<file path="config.mk">
export PLATFORM = ihp-sg13g2
export DESIGN_NAME = uart_spi_cmd
export DESIGN_NICKNAME = d
export VERILOG_FILES = /design/src/rtl/uart_spi_cmd.sv
export SDC_FILE = /design/constraint.sdc
export NUM_CORES = 1
export LEC_CHECK = 0
export BUFFER_PORTS_ARGS = -buffer_cell sg13g2_buf_2
export CAP_MARGIN = 20
export CORE_AREA = 20 20 182 185
export DETAILED_ROUTE_END_ITERATION = 8
export DIE_AREA = 0 0 202 205
export PLACE_DENSITY = 0.52
export SLEW_MARGIN = 40
export SYNTH_ARGS = -nofsm -noshare
export SYNTH_HDL_FRONTEND = slang
export SYNTH_SLANG_ARGS = --single-unit
</file>
<file path="constraint.sdc">
create_clock -name clk -period 2.1 [get_ports clk]
set_input_delay 0.525 -clock clk [delete_from_list [all_inputs] [get_ports clk]]
set_output_delay 0.525 -clock clk [all_outputs]
set_load 0.01 [all_outputs]
</file>
<file path="src/rtl/uart_spi_cmd.sv">
// UART command to SPI register access bridge: [rw|addr7] (+wdata) -> SPI -> reply.
// Define UART_SPI_CMD_WRITE_ACK_EN to answer completed writes with 8'hA5.
module uart_spi_cmd #(
  parameter logic [31:0] BYTE_TIMEOUT = 32'd1_000_000,
  parameter logic [31:0] SPI_TIMEOUT  = 32'd10_000
) (
  input  logic       clk,
  input  logic       rst_n,
  input  logic [7:0] rx_data,
  input  logic       rx_valid,
  output logic [7:0] tx_data,
  output logic       tx_valid,
  input  logic       tx_ready,
  output logic       spi_en,
  output logic       spi_rw,
  output logic [6:0] spi_addr,
  output logic [7:0] spi_wdata,
  input  logic [7:0] spi_rdata,
  input  logic       spi_done,
  output logic       busy,
  output logic       err,
  output logic       rx_drop
);

  typedef enum logic [1:0] {
    IDLE,
    GET_DATA,
    SPI_RUN,
    TX_RESP
  } state_t;

  state_t      state;
  state_t      state_d;
  logic [31:0] timer;
  logic [31:0] timer_d;
  logic        done_q;
  logic        done_rise;
  logic        byte_to;
  logic        spi_to;
  logic        byte_ok;
  logic        rw_d;
  logic [6:0]  addr_d;
  logic [7:0]  wdata_d;
  logic [7:0]  tx_data_d;
  logic        err_d;
  logic        rx_drop_d;

  // Only a fresh rising edge counts; a level left high by the
  // previous transfer must not complete the new one.
  assign done_rise = spi_done & ~done_q;
  assign byte_to = ({1'b0, timer} + 33'd1) >= {1'b0, BYTE_TIMEOUT};
  assign spi_to  = ({1'b0, timer} + 33'd1) >= {1'b0, SPI_TIMEOUT};
  assign busy    = (state != IDLE);

  always_comb begin
    state_d   = state;
    rw_d      = spi_rw;
    addr_d    = spi_addr;
    wdata_d   = spi_wdata;
    tx_data_d = tx_data;
    err_d     = 1'b0;
    rx_drop_d = 1'b0;
    byte_ok   = 1'b0;
    unique case (state)
      IDLE: begin
        if (rx_valid) begin
          byte_ok = 1'b1;
          rw_d    = rx_data[7];
          addr_d  = rx_data[6:0];
          state_d = rx_data[7] ? SPI_RUN : GET_DATA;
        end
      end
      GET_DATA: begin
        if (rx_valid) begin
          byte_ok = 1'b1;
          wdata_d = rx_data;
          state_d = SPI_RUN;
        end else if (byte_to) begin
          err_d   = 1'b1;
          state_d = IDLE;
        end
      end
      SPI_RUN: begin
        rx_drop_d = rx_valid;
        if (done_rise) begin
          if (spi_rw) begin
            tx_data_d = spi_rdata;
            state_d   = TX_RESP;
          end else begin
`ifdef UART_SPI_CMD_WRITE_ACK_EN
            tx_data_d = 8'hA5;
            state_d   = TX_RESP;
`else
            state_d   = IDLE;
`endif
          end
        end else if (spi_to) begin
          err_d     = 1'b1;
          tx_data_d = 8'hEE;
          state_d   = TX_RESP;
        end
      end
      TX_RESP: begin
        rx_drop_d = rx_valid;
        if (tx_ready) begin
          state_d = IDLE;
        end
      end
      default: state_d = IDLE;
    endcase
  end

  always_comb begin
    timer_d = timer;
    if ((state_d != state) || byte_ok || (state == IDLE)) begin
      timer_d = 32'd0;
    end else if (timer != 32'hFFFF_FFFF) begin
      timer_d = timer + 32'd1;
    end
  end

  always_ff @(posedge clk) begin
    if (!rst_n) begin
      state     <= IDLE;
      timer     <= 32'd0;
      done_q    <= 1'b0;
      spi_en    <= 1'b0;
      spi_rw    <= 1'b0;
      spi_addr  <= 7'd0;
      spi_wdata <= 8'd0;
      tx_valid  <= 1'b0;
      tx_data   <= 8'd0;
      err       <= 1'b0;
      rx_drop   <= 1'b0;
    end else begin
      state     <= state_d;
      timer     <= timer_d;
      done_q    <= spi_done;
      // Enable waits one cycle after entry so it is always low
      // for at least one clock between transfers.
      spi_en    <= (state == SPI_RUN) && (state_d == SPI_RUN);
      spi_rw    <= rw_d;
      spi_addr  <= addr_d;
      spi_wdata <= wdata_d;
      tx_valid  <= (state_d == TX_RESP);
      tx_data   <= tx_data_d;
      err       <= err_d;
      rx_drop   <= rx_drop_d;
    end
  end

endmodule

</file>
## Yosys cells after proc, flatten, opt, wreduce, memory -nomap -nowiden

Index checks and enable logic that the tools add are counted.
Widths: inputs -> output; s select.

| storage, ports and cells | value |
|---|---|
| logic and storage cells | 58 |
| bits in registers | 63 |
| input port bits | 21 |
| output and inout bits | 29 |

| operators by class | value |
|---|---|
| bitwise gates (word level) | 3 |
| reductions and logical operators | 13 |
| add/sub/neg operators | 2 |
| multiplexer cells | 19 |
| eq/ne operators | 8 |
| magnitude comparators | 2 |

Operators by type and width:

| kind | number |
|---|---|
| $add 32x1->33 const B | 1 |
| $ge 33x14->1 const B | 1 |
| $ge 33x20->1 const B | 1 |
| $add 32x1->32 const B | 1 |
| $ne 32x32->1 const B | 1 |
| $mux 8 | 3 |
| $mux 2 | 8 |
| $eq 2x2->1 const B | 4 |
| $pmux 2 s4 | 1 |
| $mux 1 | 6 |
| $reduce_and 2->1 | 3 |
| $reduce_or 2->1 | 3 |
| $reduce_bool 2->1 | 2 |
| $reduce_and 3->1 | 1 |
| $eq 2x1->1 const B | 1 |
| $logic_not 2->1 | 1 |
| $logic_or 1x1->1 | 2 |
| $ne 2x2->1 | 1 |
| $ne 2x2->1 const B | 1 |
| $not 1->1 | 2 |
| $pmux 1 s2 | 1 |
| $and 1x1->1 | 1 |
| $logic_and 1x1->1 | 1 |

## Depth between registers and ports, before layout

Gate-level depths: netlist (run 1).

| depth | value |
|---|---|
| word-level depth | 9 |
| depth in mapped cells | 10 |

## Least setup slack after synthesis (run 1)

Ideal clock, no wire load.

| path | value |
|---|---|
| path type | input -> register |
| from | input spi_done |
| to | register spi_en |
| required time | 1.983 ns |
| arrival time | 1.543 ns |
| cell stages on the path | 8 |
| buffers on the path | 2 |
| path slack | 0.441 ns |
| cell sequence | nor2b_1 -> nand2b_1 -> a221oi_1 -> nor4_2 -> and3_1 -> buf_8 -> buf_8 -> and2_1 |

| on the way | value |
|---|---|
| word-level cells in the longest chain between the ends | 5 |

Ends and longest elaborated chain:

| item | RTL line | text |
|---|---|---|
| start, declared | 19 | `input logic spi_done,` |
| $and 1x1->1 | 50 | `assign done_rise = spi_done & ~done_q;` |
| $mux 2 | 85 | `if (done_rise) begin` |
| $pmux 2 s4 | 64 | `unique case (state)` |
| $eq 2x2->1 | 141 | `spi_en <= (state == SPI_RUN) && (state_d == SPI_RUN);` |
| $logic_and 1x1->1 | 141 |  |
| end signal, assigned | 141 |  |
| end, declared | 14 | `output logic spi_en,` |

Every way passes these cells.
A chain may end at the register's enable or synchronous reset.

## Worst setup path in the final report (run 1)

| path | value |
|---|---|
| from | register timer[11] |
| to | register timer[2] |

| on the way | value |
|---|---|
| word-level cells in the longest chain between the ends | 9 |
| elaborated cells on any way between the ends | 13 |
| classes of those cells | 1 x add/sub; 2 x order compare; 2 x eq/ne; 5 x mux; 3 x reduce/logical |

Ends and longest elaborated chain:

| item | RTL line | text |
|---|---|---|
| start, declared | 34 | `logic [31:0] timer;` |
| start signal, assigned | 137 | `timer <= timer_d;` |
| $add 32x1->33 | 51, 52 |  |
| $ge 33x14->1 or $ge 33x20->1 (tied branches) | 52, 51 |  |
| $mux 2 (on tied branches) | 97, 78 |  |
| $mux 2 (on tied branches) | 85, 74 |  |
| $pmux 2 s4 | 64 |  |
| $ne 2x2->1 | 115 | `if ((state_d != state) \|\| byte_ok \|\| (state == IDLE)) begin` |
| $logic_or 1x1->1 (2 in a row) | 115 |  |
| $reduce_or 2->1 (no line) | n/a |  |

Parallel ways exist; a longest one is shown, timed or not.

==> results.ini, run 1 <==
[route]
vias = 3184
avgViaCountPerCell = 5.81
dr.pass1.iters = 4
drt-total-wl_um = 13000
drt-initial-drc-count = 108
drc_errors = 0
ant_nets = 0
wl_per_cell_um = 23.7

[setup_path]
r2r-end = timer[2]
cp-endpoint = timer[2]
cp-end-kind = flip-flop
critical_path_required_ps = 2260
slowest_delay_ps = 290
r2r_slack_ps = 260
path_cells = nand4_1, nor3_2, buf_1, a221oi_1, nor4_2, buf_1, buf_1, nand3_1, o21ai_1
cp.arrival_ps = 2000
slowest_stage = dfrbpq_1
reg2reg_depth = 9
critical_path_buf_inv_count = 3
critPathKind = reg -> reg
cp-start-kind = flip-flop
crit_path_start = timer[11]
critical-path-top-delay-family = simple AND/OR/NAND/NOR gates
reg2reg_from = timer[11]
cp_num_cells = 9
worst_path_most_repeated_cell = buf_1
critPathMaxFanout = 8

[synth]
synth-seq-area-share_pct = 47.6
synth_cell_type_count = 31
synth-simple-area-share_pct = 31.1
synth_common_cells = 63 x dfrbpq_1, 55 x nand2_1, 46 x a21oi_1
synth_area_um2 = 6480
ys_ff_latch = 63
synth_ff_type = dfrbpq_1
synth_xor_area_share_pct = 4.71
synthMuxAreaShare_pct = 0.280
synth_compound_gate_area_share_pct = 11.5
ys_warn_count = 1
syn-instance-count = 414
yosysMostFrequentCell = dfrbpq_1
synth_area_per_cell_um2 = 15.6
netlist_top_cells_area = dfrbpq_1 48%, a21oi_1 6.4%, nand2_1 6.2%
synth_comb_area_leader = simple AND/OR/NAND/NOR gates
synth_top_area_share_pct = 47.6
yosysTopAreaCell = dfrbpq_1

[clocking]
ctsResizeCount = 0
clock-sinks = 63
clkLatencyLatePin_ps = 290
cts_tree = built
clkSlewWorstSetupHoldPaths_ps = 30
clk_root_buffer_cell = buf_8
clk_path_buf_depth = 2
cts_buffers = 17
cts_max_level = 4

[floorplanning]
die_h_um = 205
core-area_um2 = 25700
pin_count = 50
dieWidth_um = 202
die_area_um2 = 41400
num_rows = 42
initial_core_util_pct = 25.2
taps = 0

[global_routing]
first_global_vias = 3223
antenna_found_initial = 0
grt_overflow = 0
grt.total_usage_pct = 4.31
grt_pass1_wl_um = 20500
grt_max_degree = 17

[sta]
skew_ps = 4.95
hold_viol = 0
finalSetupViolCount = 0
fin_crit_sh_pct = 87.8
finalWorstSetupSlack_ps = 257
hold_slack_ps = 297
drv_fanout = 1
rsz0062_at_grt = false
max_slew_margin_pct = 85.0
tightest_slew_ps = 377
drv_slew = 0
finalSetupTns_ps = 0
fmax_mhz = 543
fin_crit_ps = 1840

[cells_and_area]
layout-drive-gt1-share_pct = 14.4
finalNetCount = 570
fillCellCount = 1715
finish.utilization_pct = 31.8
area_growth_pct = 25.9
finish.instance_area_um2 = 8160
num_antenna_cells = 0
stdcell_count = 548

[placement]
dp.cells = 528
gp_congestion = 0.521
place_area_um2 = 7380
dp_hpwl_um = 10100
numPortBuffers = 49
dp_slack_ps = 175

[power_and_ir_drop]
power.density_nw_per_um2 = 414
p_total_mw = 3.38
seq_power_share_pct = 49.1
sw_frac_of_total_pct = 15.7
p_int_mw = 2.85
p_switching_uw = 532
pwr-share-clk_pct = 46.7
power_frac_comb_pct = 4.1
ir_worst_vdd_mv = 4.65
leakage_nw = 1130

[min_path]
hold_class = reg -> reg

[run]
maxCapViolCount = 0

[status]
status = finished with violations
violations = max-fanout violations

==> layer usage <==
| metal | part of all wire [%] | up-vias | track usage (%) | routed length, um |
|---|---|---|---|---|
| Metal1 | - | 1700 | - | - |
| Metal2 | 52 | 1437 | 10.1 | 6760 |
| Metal3 | 46 | 47 | 7.41 | 5990 |
| Metal4 | 1.7 | 0 | 0.0108 | 219 |
| Metal5 | 0 | - | 0 | 0 |
==> worst min-delay path by stage <==
stage                            start           end  slack, ps  cells after the start
after floorplan           spi_wdata[0]  spi_wdata[0]        300                      2
after global placement    spi_wdata[3]  spi_wdata[3]        290                      2
after detailed placement  spi_wdata[6]  spi_wdata[6]        290                      2
after CTS                 spi_wdata[6]  spi_wdata[6]        300                      2
after global routing      spi_wdata[3]  spi_wdata[3]        310                      2
final                     spi_wdata[3]  spi_wdata[3]        300                      2
==> worst register-to-register path: stages, from the launching register on <==
cell and delay [ps]:
dfrbpq_1 290, nand4_1 210, nor3_2 170, buf_1 160, a221oi_1 150, nor4_2 170, buf_1 190, buf_1 210
nand3_1 110, o21ai_1 50
==> placed cells by master (no fill, tap or decap) <==
master and count:
buf_16 16, nor4_1 6, buf_1 26, nand2b_1 13, nand3b_1 2, and4_1 4
a221oi_1 2, a21oi_1 46, dfrbpq_1 63, buf_2 49, a21o_1 5, buf_4 3
buf_8 4, nor2_1 10, nor3_2 5, nand2_1 55, xor2_1 12, xnor2_1 9
nand3_1 43, inv_1 6, nor3_1 7, or4_1 1, or2_1 4, nor4_2 1
and3_1 8, nand4_1 20, and3_2 1, tiehi 63, nor2b_1 27, mux2_1 1
o21ai_1 26, and2_1 10
==> registers in the layout (all words and copies together), names as in the netlist <==
name,count
timer,32
spi_wdata,8
tx_data,8
spi_addr,7
state,2
done_q,1
err,1
rx_drop,1
spi_en,1
spi_rw,1
tx_valid,1
==> kinds of logic after synthesis <==
family / after synthesis
and+or+nand+nor: 217
AOI/OAI and AO/OA: 79
DFF: 63
buffers and inverters: 32
xor gates and xnor gates: 21
muxes: 1
other: 1
==> final cells by class <==
class | instances | area (um^2) | share of cell area [%]
inverters | 5 | 27.2 | 0.334
clock inverters | 1 | 5.44 | 0.0667
flip-flops and latches | 63 | 3090 | 37.8
clock buffers | 17 | 749 | 9.19
multi-input cells | 318 | 3080 | 37.8
tie cells | 63 | 457 | 5.61
repair buffers | 81 | 748 | 9.17
==> power groups by stage <==
| stage | Clock, mW | Sequential (mW) | Combinational [mW] |
|---|---|---|---|
| floorplan | 0 | 1.67 | 0.0880 |
| global placement | 0 | 1.67 | 0.138 |
| detailed placement | 0 | 1.67 | 0.140 |
| CTS | 1.61 | 1.66 | 0.140 |
| global route | 1.66 | 1.66 | 0.157 |
| finish | 1.58 | 1.66 | 0.140 |
==> what timing repair did <==
action,4_1_cts,5_1_grt
hold buffers,0,0
endpoints found under the setup margin,0,8
setup buffers,0,2
No activity file was read; power rests on OpenSTA's default activity.
==> inputs of run 2 (changes only) <==
--- a/config.mk
+++ b/config.mk
@@ -7,10 +7,10 @@
 export LEC_CHECK = 0
 export BUFFER_PORTS_ARGS = -buffer_cell sg13g2_buf_2
 export CAP_MARGIN = 20
-export CORE_AREA = 20 20 182 185
+export CORE_AREA = 20 20 130 133
 export DETAILED_ROUTE_END_ITERATION = 8
-export DIE_AREA = 0 0 202 205
-export PLACE_DENSITY = 0.52
+export DIE_AREA = 0 0 150 153
+export PLACE_DENSITY = 0.88
 export SLEW_MARGIN = 40
 export SYNTH_ARGS = -nofsm -noshare
 export SYNTH_HDL_FRONTEND = slang
==> run 2 against run 1 <==
Compared with the run above:
- the run still ends with max-fanout violations unresolved
- maximum frequency down 3.6%
- via count up 3.0%
- final cell count down 0.55%
- clock power down 42%
- die area down 45%
- non-clock buffer count down 3
- setup slack worse by 68 ps
- sequential power about the same
- first-iteration DRC count rose to 3.0 times the previous value
- register-to-register slack worse by 70 ps
- hold slack better by 8.5 ps
- largest cell class unchanged
==> results.ini, run 2 (synthesis results as in run 1) <==
[route]
dr.pass1.iters = 4  ; unchanged
drt-initial-drc-count = 319  ; was 108
ant_nets = 0  ; unchanged
vias = 3279  ; was 3,184
wl_per_cell_um = 23.0  ; was 23.7 um
avgViaCountPerCell = 6.02  ; was 5.81
drt-total-wl_um = 12500  ; was 13,000 um
drc_errors = 0  ; unchanged

[floorplanning]
initial_core_util_pct = 54.0  ; was 25.2%
taps = 0  ; unchanged
dieWidth_um = 150  ; was 202 um
die_h_um = 153  ; was 205 um
die_area_um2 = 23000  ; was 41,400 um^2
core-area_um2 = 12000  ; was 25,700 um^2
num_rows = 29  ; was 42
pin_count = 50  ; unchanged

[placement]
dp_hpwl_um = 9600  ; was 10,100 um
numPortBuffers = 49  ; unchanged
gp_congestion = 0.459  ; was 0.521

[clocking]
clkLatencyLatePin_ps = 330  ; was 290 ps
cts_max_level = 4  ; unchanged
ctsResizeCount = 0  ; unchanged
postCtsHoldBufs = 0  ; unchanged
cts_tree = built  ; unchanged
clk_path_buf_depth = 2  ; unchanged
clock-sinks = 63  ; unchanged
clkSlewWorstSetupHoldPaths_ps = 30  ; about the same
cts_buffers = 17  ; unchanged
cts_setup_buffers = 0  ; unchanged
clk_root_buffer_cell = buf_4  ; was buf_8

[global_routing]
grt.total_usage_pct = 7.66  ; was 4.31%
grt_pass1_wl_um = 20100  ; was 20,500 um
antenna_found_initial = 0  ; unchanged
grt_max_degree = 17  ; unchanged
grt_overflow = 0  ; unchanged
first_global_vias = 3259  ; was 3,223

[cells_and_area]
finalNetCount = 567  ; was 570
area_growth_pct = 19.1  ; was 25.9%
largest_register_ffs = 32  ; unchanged
layout-drive-gt1-share_pct = 13.9  ; was 14.4%
finish.utilization_pct = 64.3  ; was 31.8%
reg_top3 = timer: 32 flops, spi_wdata: 8 flops, tx_data: 8 flops  ; unchanged
num_antenna_cells = 0  ; unchanged
largest_register = timer  ; unchanged
final_cell_mix = 63 x dfrbpq_1, 63 x tiehi, 55 x nand2_1  ; unchanged

[min_path]
hold_class = reg -> reg  ; unchanged
hp-start = spi_wdata[6]  ; was spi_wdata[3]

[sta]
fmax_mhz = 523  ; was 543 MHz
rsz0062_at_grt = false  ; unchanged
hold_viol = 0  ; unchanged
tightest_slew_ps = 319  ; was 377 ps
max_slew_margin_pct = 87.3  ; was 85.0%
drv_slew = 0  ; unchanged
drv_fanout = 1  ; unchanged
skew_ps = 3.38  ; was 4.95 ps
fin_crit_sh_pct = 91.0  ; was 87.8%
finalSetupViolCount = 0  ; unchanged
finalSetupTns_ps = 0  ; unchanged
fin_crit_ps = 1910  ; was 1840 ps

[setup_path]
cp.arrival_ps = 2110  ; was 2000 ps
critical_path_buf_inv_count = 1  ; was 3
critPathKind = reg -> reg  ; unchanged
crit_path_start = timer[12]  ; was timer[11]
critPathMaxFanout = 8  ; unchanged
cp-end-kind = flip-flop  ; unchanged
slowest_stage = nand4_1  ; was dfrbpq_1
cp-start-kind = flip-flop  ; unchanged
reg2reg_from = timer[12]  ; was timer[11]
path_cells = nand4_1, nor3_2, and4_1, nand4_1, buf_1, o21ai_1, nand2_1, o21ai_1  ; was nand4_1, nor3_2, buf_1, a221oi_1, nor4_2, buf_1, buf_1, nand3_1, o21ai_1
slowest_delay_ps = 320  ; was 290 ps
critical-path-top-delay-family = simple AND/OR/NAND/NOR gates  ; unchanged
critical_path_required_ps = 2290  ; was 2260 ps

[status]
status = finished with violations  ; unchanged
violations = max-fanout violations  ; unchanged

[power_and_ir_drop]
leakage_nw = 308  ; was 1130 nW
power.density_nw_per_um2 = 350  ; was 414 nW/um^2
ir_worst_vdd_mv = 4.72  ; was 4.65 mV

[run]
maxCapViolCount = 0  ; unchanged

## run 2: cell type report
type,count,area [um^2]
Inverter,5,27.2
Sequential cell,63,3090
Clock buffer,17,392
Clock inverter,1,5.44
Timing Repair Buffer,78,666
Tie cell,63,457
Multi-Input combinational cell,318,3080
Fill cell,602,4280
## run 2: stage by stage
stage                     area, um^2  std cells  hold WS (ps)  worst slack, ps  power, mW
final                           7720        545           305              189       2.70
after global routing            7720        545           321             11.5       2.78
after CTS                       7720        545           307              200       2.71
after detailed placement        7320        527           296              170       1.80
after global placement          7320        527           288              248       1.80
after floorplan                 6930        476           301              441       1.76
## run 2: final timing paths
check | to | slack, ps | depth (start not counted)
setup reg to reg | timer[4] | 190 | 8
setup / recovery | timer[4] | 190 | 8
hold reg to reg | spi_wdata[6] | 310 | 2
hold / removal | spi_wdata[6] | 310 | 2
## run 2: where the power goes
part	total [mW]	internal (mW)	switching [mW]
combinational	0.130	0.0471	0.0829
clock	0.909	0.574	0.335
sequential	1.66	1.65	0.00933
total	2.70	2.27	0.428
## run 2: worst reg2reg max path, stage by stage, from the launching register on
cell and delay [ps]:
dfrbpq_1 260, nand4_1 200, nor3_2 230, and4_1 280, nand4_1 320, buf_1 220, o21ai_1 90, nand2_1 80
o21ai_1 100
## run 2: layer usage
layer / track usage, % / wire, um
Metal2: 20.3 / 6650
Metal3: 11.1 / 5350
Metal5: 0 / 0
Metal4: 0.237 / 532
